$ cat config.mk
export PLATFORM = ihp-sg13g2
export DESIGN_NAME = exu_ctrl_flat
export DESIGN_NICKNAME = d
export VERILOG_FILES = /design/src/rtl/exu_ctrl_if.sv /design/src/rtl/exu_ctrl.sv /design/src/flat_wrapper.sv
export SDC_FILE = /design/constraint.sdc
export NUM_CORES = 1
export LEC_CHECK = 0
export BUFFER_PORTS_ARGS = -buffer_cell sg13g2_buf_2
export CORE_UTILIZATION = 56
export DETAILED_ROUTE_END_ITERATION = 16
export PLACE_DENSITY = 0.83
export REMOVE_ABC_BUFFERS = 1
export SYNTH_ARGS = -nofsm -noshare
export SYNTH_HDL_FRONTEND = slang
export SYNTH_SLANG_ARGS = --single-unit
export TNS_END_PERCENT = 5
$ cat constraint.sdc
create_clock -name clock -period 3.1 [get_ports clock]
set_input_delay 0.62 -clock clock [delete_from_list [all_inputs] [get_ports clock]]
set_output_delay 0.62 -clock clock [all_outputs]
set_load 0.02 [all_outputs]
$ cat src/rtl/exu_ctrl_if.sv
// Control bundle between exu_ctrl and the IDU, ALU, register file and data memory.
// master is the controller side; slave is the surrounding datapath side.
interface exu_ctrl_if #(
  parameter int CNT_W = 16
);
  logic             if_req_o;
  logic             if_ack_i;
  logic [11:0]      id_op_i;
  logic             src_reg_i;
  logic             dst_reg_i;
  logic [7:0]       imm_addr_const_i;
  logic [2:0]       alu_op_o;
  logic             alu_imm_o;
  logic             alu_cmp_i;
  logic             rf_src_o;
  logic             rf_dst_o;
  logic             rf_we_o;
  logic             rf_wsel_mem_o;
  logic             mem_req_o;
  logic             mem_we_o;
  logic [7:0]       mem_addr_o;
  logic             mem_ack_i;
  logic             cmp_flag_o;
  logic             busy_o;
  logic [1:0]       err_o;
  logic [CNT_W-1:0] retired_o;

  modport master (
    output if_req_o,
    input  if_ack_i, id_op_i, src_reg_i,
    input  dst_reg_i, imm_addr_const_i,
    output alu_op_o, alu_imm_o,
    input  alu_cmp_i,
    output rf_src_o, rf_dst_o, rf_we_o,
    output rf_wsel_mem_o,
    output mem_req_o, mem_we_o, mem_addr_o,
    input  mem_ack_i,
    output cmp_flag_o, busy_o, err_o, retired_o
  );

  modport slave (
    input  if_req_o,
    output if_ack_i, id_op_i, src_reg_i,
    output dst_reg_i, imm_addr_const_i,
    input  alu_op_o, alu_imm_o,
    output alu_cmp_i,
    input  rf_src_o, rf_dst_o, rf_we_o,
    input  rf_wsel_mem_o,
    input  mem_req_o, mem_we_o, mem_addr_o,
    output mem_ack_i,
    input  cmp_flag_o, busy_o, err_o, retired_o
  );
endinterface

$ cat src/rtl/exu_ctrl.sv
// Execution-unit sequencer: FETCH -> EXEC -> (MEM) -> WB, one instruction at a time.
// Tracks compare flag, retired count and sticky decode / memory-timeout errors.
module exu_ctrl #(
  parameter int MEM_TIMEOUT = 15,
  parameter int CNT_W       = 16
) (
  input logic        clock,
  input logic        reset,
  exu_ctrl_if.master bus
);
  typedef enum logic [2:0] {
    IDLE, FETCH, EXEC, MEM, WB, ERR
  } state_t;

  localparam int OP_LD     = 11;
  localparam int OP_AND    = 10;
  localparam int OP_STR    = 9;
  localparam int OP_ADD    = 8;
  localparam int OP_ADDI   = 7;
  localparam int OP_CMPLT  = 6;
  localparam int OP_CMPEQ  = 5;
  localparam int OP_CMPEQI = 4;
  localparam int OP_SHFTR  = 3;
  localparam int OP_SHFTL  = 2;
  localparam int OP_INV    = 1;
  localparam int OP_MVI    = 0;

  localparam logic [11:0] WR_MASK  = 12'hD8F;
  localparam logic [11:0] CMP_MASK = 12'h070;
  localparam logic [7:0]  TMO_LAST = 8'(MEM_TIMEOUT - 1);

  state_t           state, state_nx;
  logic [1:0]       err_q, err_nx;
  logic [11:0]      op_q;
  logic             src_q, dst_q, cmp_q;
  logic [7:0]       imm_q, tmo_q;
  logic [CNT_W-1:0] ret_q;
  logic             is_cmp, is_mem, is_wr, in_alu;

  assign is_cmp = |(op_q & CMP_MASK);
  assign is_mem = op_q[OP_LD] | op_q[OP_STR];
  assign is_wr  = |(op_q & WR_MASK);
  assign in_alu = state inside {EXEC, MEM, WB};

  always_ff @(posedge clock) begin
    if (reset) state <= IDLE;
    else       state <= state_nx;
  end

  always_comb begin
    state_nx = state;
    err_nx   = err_q;
    unique case (state)
      IDLE:  state_nx = FETCH;
      FETCH: begin
        if (bus.if_ack_i) begin
          if ($onehot(bus.id_op_i)) begin
            state_nx = EXEC;
          end else begin
            state_nx = ERR;
            err_nx   = 2'd1;
          end
        end
      end
      EXEC:  state_nx = is_mem ? MEM : WB;
      MEM: begin
        // a late ack on the final allowed cycle still completes
        if (bus.mem_ack_i) begin
          state_nx = WB;
        end else if (tmo_q == TMO_LAST) begin
          state_nx = ERR;
          err_nx   = 2'd2;
        end
      end
      WB:      state_nx = FETCH;
      ERR:     state_nx = ERR;
      default: state_nx = ERR;
    endcase
  end

  always_ff @(posedge clock) begin
    if (reset) begin
      err_q <= '0;
      op_q  <= '0;
      src_q <= 1'b0;
      dst_q <= 1'b0;
      imm_q <= '0;
      cmp_q <= 1'b0;
      tmo_q <= '0;
      ret_q <= '0;
    end else begin
      err_q <= err_nx;
      if (state == FETCH && bus.if_ack_i) begin
        op_q  <= bus.id_op_i;
        src_q <= bus.src_reg_i;
        dst_q <= bus.dst_reg_i;
        imm_q <= bus.imm_addr_const_i;
      end
      if (state == EXEC && is_cmp) cmp_q <= bus.alu_cmp_i;
      tmo_q <= (state == MEM) ? tmo_q + 8'd1 : 8'd0;
      if (state == WB) ret_q <= ret_q + CNT_W'(1);
    end
  end

  assign bus.if_req_o = state == FETCH;
  assign bus.alu_op_o = in_alu ? {
    op_q[OP_SHFTR] | op_q[OP_SHFTL] | op_q[OP_INV] | op_q[OP_MVI],
    op_q[OP_CMPLT] | op_q[OP_CMPEQ] | op_q[OP_CMPEQI]
      | op_q[OP_INV] | op_q[OP_MVI],
    op_q[OP_ADD] | op_q[OP_ADDI] | op_q[OP_CMPEQ]
      | op_q[OP_CMPEQI] | op_q[OP_SHFTL] | op_q[OP_MVI]
  } : 3'd0;
  assign bus.alu_imm_o = in_alu
    & (op_q[OP_ADDI] | op_q[OP_CMPEQI] | op_q[OP_MVI]);
  assign bus.rf_src_o      = src_q;
  assign bus.rf_dst_o      = dst_q;
  assign bus.rf_we_o       = (state == WB) & is_wr;
  assign bus.rf_wsel_mem_o = (state == WB) & op_q[OP_LD];
  assign bus.mem_req_o     = state == MEM;
  assign bus.mem_we_o      = (state == MEM) & op_q[OP_STR];
  assign bus.mem_addr_o    = (state == MEM) ? imm_q : 8'd0;
  assign bus.cmp_flag_o    = cmp_q;
  assign bus.busy_o        = !(state inside {IDLE, ERR});
  assign bus.err_o         = err_q;
  assign bus.retired_o     = ret_q;

  logic unused_and;
  assign unused_and = op_q[OP_AND];
endmodule
$ cat src/flat_wrapper.sv
// flat-port wrapper written by rule: the top's interface ports become plain ports
module exu_ctrl_flat 
#(
  parameter int MEM_TIMEOUT = 15,
  parameter int CNT_W       = 16
)
  (clock, reset, bus_if_req_o, bus_if_ack_i, bus_id_op_i, bus_src_reg_i, bus_dst_reg_i, bus_imm_addr_const_i, bus_alu_op_o, bus_alu_imm_o, bus_alu_cmp_i, bus_rf_src_o, bus_rf_dst_o, bus_rf_we_o, bus_rf_wsel_mem_o, bus_mem_req_o, bus_mem_we_o, bus_mem_addr_o, bus_mem_ack_i, bus_cmp_flag_o, bus_busy_o, bus_err_o, bus_retired_o);
  exu_ctrl_if #(.CNT_W(CNT_W)) bus_i ();
  input logic clock;
  input logic reset;
  output wire logic [$bits(bus_i.if_req_o)-1:0] bus_if_req_o;
  input wire logic [$bits(bus_i.if_ack_i)-1:0] bus_if_ack_i;
  input wire logic [$bits(bus_i.id_op_i)-1:0] bus_id_op_i;
  input wire logic [$bits(bus_i.src_reg_i)-1:0] bus_src_reg_i;
  input wire logic [$bits(bus_i.dst_reg_i)-1:0] bus_dst_reg_i;
  input wire logic [$bits(bus_i.imm_addr_const_i)-1:0] bus_imm_addr_const_i;
  output wire logic [$bits(bus_i.alu_op_o)-1:0] bus_alu_op_o;
  output wire logic [$bits(bus_i.alu_imm_o)-1:0] bus_alu_imm_o;
  input wire logic [$bits(bus_i.alu_cmp_i)-1:0] bus_alu_cmp_i;
  output wire logic [$bits(bus_i.rf_src_o)-1:0] bus_rf_src_o;
  output wire logic [$bits(bus_i.rf_dst_o)-1:0] bus_rf_dst_o;
  output wire logic [$bits(bus_i.rf_we_o)-1:0] bus_rf_we_o;
  output wire logic [$bits(bus_i.rf_wsel_mem_o)-1:0] bus_rf_wsel_mem_o;
  output wire logic [$bits(bus_i.mem_req_o)-1:0] bus_mem_req_o;
  output wire logic [$bits(bus_i.mem_we_o)-1:0] bus_mem_we_o;
  output wire logic [$bits(bus_i.mem_addr_o)-1:0] bus_mem_addr_o;
  input wire logic [$bits(bus_i.mem_ack_i)-1:0] bus_mem_ack_i;
  output wire logic [$bits(bus_i.cmp_flag_o)-1:0] bus_cmp_flag_o;
  output wire logic [$bits(bus_i.busy_o)-1:0] bus_busy_o;
  output wire logic [$bits(bus_i.err_o)-1:0] bus_err_o;
  output wire logic [$bits(bus_i.retired_o)-1:0] bus_retired_o;
  assign bus_if_req_o = bus_i.if_req_o;
  assign bus_i.if_ack_i = bus_if_ack_i;
  assign bus_i.id_op_i = bus_id_op_i;
  assign bus_i.src_reg_i = bus_src_reg_i;
  assign bus_i.dst_reg_i = bus_dst_reg_i;
  assign bus_i.imm_addr_const_i = bus_imm_addr_const_i;
  assign bus_alu_op_o = bus_i.alu_op_o;
  assign bus_alu_imm_o = bus_i.alu_imm_o;
  assign bus_i.alu_cmp_i = bus_alu_cmp_i;
  assign bus_rf_src_o = bus_i.rf_src_o;
  assign bus_rf_dst_o = bus_i.rf_dst_o;
  assign bus_rf_we_o = bus_i.rf_we_o;
  assign bus_rf_wsel_mem_o = bus_i.rf_wsel_mem_o;
  assign bus_mem_req_o = bus_i.mem_req_o;
  assign bus_mem_we_o = bus_i.mem_we_o;
  assign bus_mem_addr_o = bus_i.mem_addr_o;
  assign bus_i.mem_ack_i = bus_mem_ack_i;
  assign bus_cmp_flag_o = bus_i.cmp_flag_o;
  assign bus_busy_o = bus_i.busy_o;
  assign bus_err_o = bus_i.err_o;
  assign bus_retired_o = bus_i.retired_o;
  exu_ctrl #(.MEM_TIMEOUT(MEM_TIMEOUT), .CNT_W(CNT_W)) u_core (.clock(clock), .reset(reset), .bus(bus_i));
endmodule
==> PnR_summary.wiki, run 1 <==
{| class="wikitable"
! Metric !! Value
|-
| Status || completed
|-
| # fillers || 418
|-
| Maximum number of pins on one net before global-route repair || 9
|-
| Count of placed standard cells including taps || 436
|-
| Number of max-fanout violations in the final report || 0
|-
| VDD IR max || 1.93 mV
|-
| Unrepaired setup endpoints after global routing || no
|-
| Wire length the detailed router placed on Metal2 || 5050 um
|-
| Die area || 0.0169 mm^2
|-
| Total inserted antenna cells || 0
|-
| CTS hold repair buffers || 0
|-
| Transition at the pin with the smallest max-transition slack || 0.334 ns
|-
| Rows || 24
|-
| Area added between synthesis and finish || 22.2%
|-
| Critical path launch point type || register
|-
| Post-cts resize count || 0
|-
| Share of post-route cells with drive strength above 1 || 17.4%
|-
| TritonCTS clock tree || done
|-
| Fmax || 0.477 GHz
|-
| Number of global-route vias before repair || 2446
|-
| Final clock skew || 0.00426 ns
|-
| DIE WIDTH || 130 um
|-
| Mean routed wirelength per cell || 20.5 um
|-
| Setup violation total in the final timing report || 0
|-
| Via-per-instance ratio || 5.23
|-
| Number of synthesized register bits || 52
|-
| Worst min path class || reg -> reg
|-
| Mean instance size in the synthesized netlist || 15.8 um^2
|-
| Post-route DRC violation count || 0
|-
| Overflow left after global routing || 0
|-
| GPL Wtd Cong || 0.553
|-
| Final hold viol count || 0
|-
| Largest fanout on the critical path || 8
|-
| Post-synthesis sequential area ratio || 50.4%
|-
| Rel. slew slack || 86.7%
|-
| Register clock-pin slew on the reported worst setup and hold paths || 0.05 ns
|-
| Post-synthesis instance total || 319
|-
| Latest clock arrival within the worst-skew pair || 0.23 ns
|-
| Setup TNS after final layout || 0 ns
|-
| DR pass1 iterations || 4
|-
| NumNets Final || 474
|-
| Setup Buffers After CTS || 0
|-
| Worst slack, placed || 0.921 ns
|-
| Start-to-end type of the worst setup path || reg -> out
|-
| Sink Count || 52
|-
| Global-route total usage across every layer || 7.60%
|-
| Antenna violations before repair || 0
|-
| Clock Tree Root || buf_4
|-
| Core region area || 0.00858 mm^2
|-
| Most common flop cell mapped by yosys || dfrbpq_1
|-
| Warnings from Yosys || 1
|-
| Global-route wire length before repair || 14800 um
|-
| Cell area power density || 222 mW/mm^2
|-
| Cell leakage power || 176 nW
|-
| Buffer levels on the longest clock path || 2
|-
| Sum of Metal3 wire segment lengths after detailed routing || 3860 um
|-
| CTS H-tree depth || 3
|-
| Worst path setup slack after routing || 1.00 ns
|-
| Netlist area before placement || 0.00505 mm^2
|-
| Count of unique library cells instantiated by Yosys || 27
|-
| I/O pin total || 66
|-
| Total number of vias || 2349
|-
| CTS buffer count || 9
|-
| Count of placed standard cells in the final layout, fillers left out || 449
|-
| Required time of the critical path || 2.48 ns
|-
| Detailed-routed wire length on Metal4 || 282 um
|-
| Die span in y || 130 um
|-
| Initial Utilization || 58.9%
|-
| Max capacitance violation total || 0
|-
| Worst Setup End Kind || output pin
|-
| Antenna-violating nets left || 0
|-
| Number of buffer cells added on primary ports || 65
|-
| DP HPWL || 7440 um
|-
| Overall routed net length || 9200 um
|-
| Final Max Slew Viols || 0
|-
| Fraction of the cycle the final worst path needs || 67.6%
|-
| Total number of tap cells || 0
|-
| Final min period || 2.10 ns
|-
| Worst EP arrival || 1.48 ns
|-
| Initial drt markers || 167
|}
placed cells by master, fill, tap and decap left out, drive strengths merged, types with 2 or more instances in the layout:
master  synthesis  final
nor2b           3      3
tiehi           1     52
mux2            5      5
o21ai           4      4
a21oi          29     29
nor2           38     38
dfrbpq         52     52
buf            13     88
a221oi          2      2
a22oi           4      4
xnor2          17     17
xor2           20     20
nor4            8      8
nand4           7      7
a21o            2      2
inv             9     13
nand3          11     11
nor3            9      9
nand2          62     62
nand2b          4      4
and2           16     16
state kept, by name (all words and copies together), names as in the netlist, 2 cells and up:
register	count
u_core.state	3
u_core.imm_q	8
u_core.op_q	12
u_core.bus.err_o	2
u_core.tmo_q	8
u_core.bus.retired_o	16
layout make-up:
cell class	instances	area (um^2)	area share, %
Clock inverter	4	21.8	0.353
Tie cell	52	377	6.11
Timing Repair Buffer	79	691	11.2
Multi-Input combinational cell	244	2360	38.2
Clock buffer	9	131	2.12
Sequential cell	52	2550	41.3
Inverter	9	49.0	0.794
where the power goes:
part           internal (mW)  switching (mW)
clock                  0.111           0.146
sequential             0.937          0.0145
combinational         0.0664          0.0939
total                   1.11           0.254
worst max-delay path, stage by stage, from the launching register on:
cell	delay, ns
dfrbpq_1	0.25
inv_1	0.08
nand2_1	0.18
nor2_1	0.31
buf_1	0.20
and2_1	0.12
buf_2	0.10
cell usage after synthesis (2+ instances only):
master    count  area share [%]
nor4_1        8             1.7
mux2_2        2            0.79
o21ai_1       4            0.72
nand3_1      11             2.0
inv_1         9            0.97
and2_1       16             2.9
nor2_1       37             5.3
dfrbpq_1     52              50
a21o_1        2            0.50
buf_1        13             1.9
nand2_1      62             8.9
xor2_1       20             5.7
nor2b_1       3            0.54
a221oi_1      2            0.57
mux2_1        3             1.1
xnor2_1      17             4.9
nand4_1       7             1.5
nand2b_1      4            0.72
a22oi_1       4            0.86
a21oi_1      29             5.2
nor3_1        8             1.4
per-stage QoR:
| step | cell area (um^2) | utilization, % | total power, mW | hold WS, ns |
|---|---|---|---|---|
| 2_1_floorplan | 5330 | - | 1.06 | 0.270 |
| 3_3_place_gp | 6020 | 70.2 | 1.12 | 0.286 |
| 3_5_place_dp | 6020 | 70.2 | 1.12 | 0.290 |
| 4_1_cts | 6170 | 72.0 | 1.38 | 0.304 |
| 5_1_grt | 6170 | 72.0 | 1.42 | 0.321 |
| 6_report | 6170 | 72.0 | 1.37 | 0.300 |
final timing paths:
kind	from	to	slack [ns]	cells after the start
setup / recovery	u_core.state[2]	bus_mem_we_o	1.00	6
hold / removal	u_core.imm_q[2]	u_core.imm_q[2]	0.30	2
setup reg to reg	u_core.state[0]	u_core.bus.retired_o[15]	1.53	7
hold reg to reg	u_core.imm_q[2]	u_core.imm_q[2]	0.30	2
cell families (layout without fill, tap and decap cells):
group                     count (synthesis)  in the layout  synth area share (%)
muxes                                     5              5                  1.87
DFF                                      52             52                  50.4
AOI/OAI and AO/OA                        41             41                  7.86
xor gates and xnor gates                 37             37                  10.6
other                                     1             52                 0.144
and+or+nand+nor                         161            161                  26.2
buffers and inverters                    22            101                  2.84
layer usage:
layer   part of all wire [%]  track usage (%)  vias to the layer above
Metal1                     -                -                     1301
Metal2                    55             20.4                     1004
Metal3                    42             11.0                       44
Metal4                   3.1            0.248                        0
Metal5                     0                0                        -
Power figures use the tool's default switching activity.
==> inputs of run 2 (changes only) <==
--- a/config.mk
+++ b/config.mk
@@ -5,10 +5,11 @@
 export SDC_FILE = /design/constraint.sdc
 export NUM_CORES = 1
 export LEC_CHECK = 0
+export ABC_AREA = 1
 export BUFFER_PORTS_ARGS = -buffer_cell sg13g2_buf_2
-export CORE_UTILIZATION = 56
+export CORE_UTILIZATION = 55
 export DETAILED_ROUTE_END_ITERATION = 16
-export PLACE_DENSITY = 0.83
+export PLACE_DENSITY = 0.82
 export REMOVE_ABC_BUFFERS = 1
 export SYNTH_ARGS = -nofsm -noshare
 export SYNTH_HDL_FRONTEND = slang
==> constraint.sdc (replaced) <==
create_clock -name clock -period 2.07 [get_ports clock]
set_input_delay 0.414 -clock clock [delete_from_list [all_inputs] [get_ports clock]]
set_output_delay 0.414 -clock clock [all_outputs]
set_load 0.02 [all_outputs]
==> PnR_summary.wiki, run 2 <==
{| class="wikitable"
! Metric !! Value
|-
| CTS buffer count || 9 (unchanged)
|-
| Post-route DRC violation count || 0 (unchanged)
|-
| CTS hold repair buffers || 0 (unchanged)
|-
| Uppermost routed layer || Metal4 (unchanged)
|-
| GPL Wtd Cong || 0.514 (was 0.553)
|-
| DP HPWL || 7290 um (was 7440 um)
|-
| Worst path setup slack after routing || 0.351 ns (was 1.00 ns)
|-
| Area share of the leading cell type in the synthesized netlist || 51.7% (was 50.4%)
|-
| Wire length the detailed router placed on Metal2 || 5020 um (was 5050 um)
|-
| Share of post-route cells with drive strength above 1 || 19.3% (was 17.4%)
|-
| Part of the total power dissipated in the clock network || 17.9% (was 18.8%)
|-
| Number of synthesized register bits || 52 (unchanged)
|-
| Post-cts resize count || 0 (unchanged)
|-
| Cell leakage power || 176 nW (about the same)
|-
| Final clock skew || 0.00400 ns (was 0.00426 ns)
|-
| Sequential cell fraction of total power || 68.8% (was 69.5%)
|-
| Switching Fraction || 19.8% (was 18.6%)
|-
| Sum of Metal3 wire segment lengths after detailed routing || 3780 um (was 3860 um)
|-
| Rows || 24 (unchanged)
|-
| Count of placed standard cells including taps || 458 (was 436)
|-
| Antenna-violating nets left || 0 (unchanged)
|-
| Antenna violations before repair || 0 (unchanged)
|-
| Register clock-pin slew on the reported worst setup and hold paths || 0.05 ns (about the same)
|-
| Initial Utilization || 57.8% (was 58.9%)
|-
| VDD IR max || 3.44 mV (was 1.93 mV)
|-
| Total power || 2.14 mW (was 1.37 mW)
|-
| Cell types with the largest area share after synthesis || dfrbpq_1 (52%), nor2_1 (7.5%), a21oi_1 (6.3%) (was dfrbpq_1 (50%), nand2_1 (8.9%), xor2_1 (5.7%))
|-
| Count of unique library cells instantiated by Yosys || 27 (unchanged)
|-
| Total inserted antenna cells || 0 (unchanged)
|-
| Sink Count || 52 (unchanged)
|-
| Required time of the critical path || 1.66 ns (was 2.48 ns)
|-
| Worst slack, placed || 0.459 ns (was 0.921 ns)
|-
| Most common flop cell mapped by yosys || dfrbpq_1 (unchanged)
|-
| Mean routed wirelength per cell || 19.0 um (was 20.5 um)
|-
| I/O pin total || 66 (unchanged)
|-
| Fraction of the cycle the final worst path needs || 83.0%
|-
| Count of placed standard cells in the final layout, fillers left out || 471 (was 449)
|-
| Net switching power || 423 uW (was 254 uW)
|-
| Total number of tap cells || 0 (unchanged)
|-
| Mean instance size in the synthesized netlist || 14.5 um^2 (was 15.8 um^2)
|-
| Initial drt markers || 136 (was 167)
|-
| Core region area || 0.00853 mm^2 (was 0.00858 mm^2)
|-
| Post-synthesis sequential area ratio || 51.7% (was 50.4%)
|-
| Global-route wire length before repair || 14300 um (was 14800 um)
|-
| Number of global-route vias before repair || 2433 (was 2446)
|-
| Area added between synthesis and finish || 22.8% (was 22.2%)
|-
| Total internal power || 1.71 mW (was 1.11 mW)
|-
| Fin area || 0.00605 mm^2 (was 0.00617 mm^2)
|-
| Die area || 0.0168 mm^2 (was 0.0169 mm^2)
|-
| Most common cell after layout, fill and taps aside || buf_2 (unchanged)
|-
| Via-per-instance ratio || 5.10 (was 5.23)
|-
| Unrepaired setup endpoints after global routing || no (unchanged)
|-
| Setup Buffers After CTS || 0 (unchanged)
|-
| Transition at the pin with the smallest max-transition slack || 0.202 ns (was 0.334 ns)
|-
| Crit path max-delay family || simple AND/OR/NAND/NOR gates (unchanged)
|-
| Cell accounting for the most synthesized area || dfrbpq_1 (unchanged)
|-
| Status || completed (unchanged)
|-
| Critical-path top delay cell || dfrbpq_1 (was nor2_1)
|-
| TritonCTS clock tree || done (unchanged)
|-
| Die span in y || 130 um (about the same)
|-
| Largest fanout on the critical path || 7 (was 8)
|-
| Flip-flop count of the largest register, all copies and words added || 16 (unchanged)
|-
| Worst Setup End Kind || output pin (unchanged)
|-
| Total number of vias || 2400 (was 2349)
|-
| Number of buffer and inverter instances along the worst setup path || 2 (was 3)
|-
| Worst stage delay on the critical path || 0.26 ns (was 0.31 ns)
|-
| Worst slack on hold paths || 0.295 ns (was 0.300 ns)
|-
| Latest clock arrival within the worst-skew pair || 0.24 ns (was 0.23 ns)
|-
| Rel. slew slack || 91.9% (was 86.7%)
|-
| Overall routed net length || 8960 um (was 9200 um)
|-
| Critical path launch point type || register (unchanged)
|-
| Worst EP arrival || 1.30 ns (was 1.48 ns)
|-
| Setup violation total in the final timing report || 0 (unchanged)
|-
| Most frequent cell after synthesis || dfrbpq_1 (was nand2_1)
|-
| Final min period || 1.72 ns
|-
| Global-route total usage across every layer || 7.40% (was 7.60%)
|-
| NumNets Final || 496 (was 474)
|-
| Final Max Slew Viols || 0 (unchanged)
|-
| Logic gate share of total power || 13.3% (was 11.7%)
|-
| DIE WIDTH || 130 um (about the same)
|-
| Max capacitance violation total || 0 (unchanged)
|-
| Final hold viol count || 0 (unchanged)
|-
| Cell area power density || 353 mW/mm^2 (was 222 mW/mm^2)
|-
| Fmax || 0.582 GHz
|-
| Warnings from Yosys || 1 (unchanged)
|-
| Standard cell area after detailed placement || 0.00590 mm^2 (was 0.00602 mm^2)
|-
| Setup TNS after final layout || 0 ns (unchanged)
|-
| Start-to-end type of the worst setup path || reg -> out (unchanged)
|-
| Post-synthesis instance total || 340 (was 319)
|-
| Commonest cells after routing, fill and taps aside || buf_2 (65), dfrbpq_1 (52), tiehi (52) (was buf_2 (65), nand2_1 (62), dfrbpq_1 (52), tiehi (52), nor2_1 (37))
|-
| Buffer levels on the longest clock path || 2 (unchanged)
|-
| CP cell instances || nor2b_1 > nand2_1 > buf_1 > nor2_1 > buf_2 (was inv_1 > nand2_1 > nor2_1 > buf_1 > and2_1 > buf_2)
|-
| Clock Tree Root || buf_4 (unchanged)
|-
| CTS H-tree depth || 3 (unchanged)
|-
| Detailed-routed wire length on Metal4 || 156 um (was 282 um)
|-
| Number of max-fanout violations in the final report || 0 (unchanged)
|-
| Maximum number of pins on one net before global-route repair || 9 (unchanged)
|-
| Overflow left after global routing || 0 (unchanged)
|-
| Worst min path class || reg -> reg (unchanged)
|-
| Number of buffer cells added on primary ports || 65 (unchanged)
|-
| Netlist area before placement || 0.00493 mm^2 (was 0.00505 mm^2)
|-
| Final core utilization || 70.9% (was 72.0%)
|-
| DR pass1 iterations || 4 (unchanged)
|-
| Most numerous cell types in the synthesized netlist || dfrbpq_1 (52), nor2_1 (51), inv_1 (47), a21oi_1 (34), nand2_1 (34) (was nand2_1 (62), dfrbpq_1 (52), nor2_1 (37), a21oi_1 (29), xor2_1 (20))
|}
==> run 2: cell types whose count changed in the layout (fill, tap and decap cells not counted), moves of 5 or more <==
cell / before / now
o21ai_1: 4 / 29
nand2_1: 62 / 34
nand2_2: 0 / 5
nor4_1: 8 / 2
and2_1: 16 / 3
nand4_1: 7 / 2
xor2_1: 20 / 4
nor3_1: 8 / 27
xnor2_1: 17 / 3
nor2_1: 37 / 51
a21oi_1: 29 / 34
inv_1: 13 / 51
==> run 2: final cells by class <==
class                           instances  area, um^2
Multi-Input combinational cell        228        2030
Timing Repair Buffer                   77         677
Sequential cell                        52        2550
Inverter                               49         270
Clock buffer                            9         131
Fill cell                             447        2480
Clock inverter                          4        21.8
Tie cell                               52         377
==> run 2: path summary, 6_finish.rpt <==
kind | startpoint | slack, ns | endpoint | depth (start not counted)
worst max-delay path | u_core.state[1] | 0.35 | bus_mem_addr_o[6] | 5
worst min-delay path | u_core.imm_q[2] | 0.30 | u_core.imm_q[2] | 2
worst max register to register | u_core.state[2] | 0.65 | u_core.bus.retired_o[13] | 11
worst min register to register | u_core.imm_q[2] | 0.30 | u_core.imm_q[2] | 2
==> run 2: logic make-up after synthesis <==
kind of cell	count (synthesis)	share of synthesized area, %
AND/OR/NAND/NOR	157	27.3
flip-flops	52	51.7
other	1	0.147
AO/OA/AOI/OAI	64	11.8
buffers and inverters	59	6.99
XOR/XNOR	7	2.06
==> run 2: metal layers <==
layer	GRT usage, %	vias up
Metal1	-	1346
Metal2	19.5	1027
Metal3	11.2	27
Metal4	0	0
Metal5	0	-
==> run 2: power groups by stage <==
stage	clock (mW)	sequential, mW	combinational (mW)
finish	0.383	1.47	0.284
global route	0.433	1.47	0.320
CTS	0.397	1.47	0.284
detailed placement	0	1.49	0.283
global placement	0	1.49	0.274
floorplan	0	1.49	0.175
==> run 2: worst min-delay path, stage by stage (launching register included) <==
cell	delay, ns
dfrbpq_1	0.18
inv_1	0.04
a21oi_1	0.05
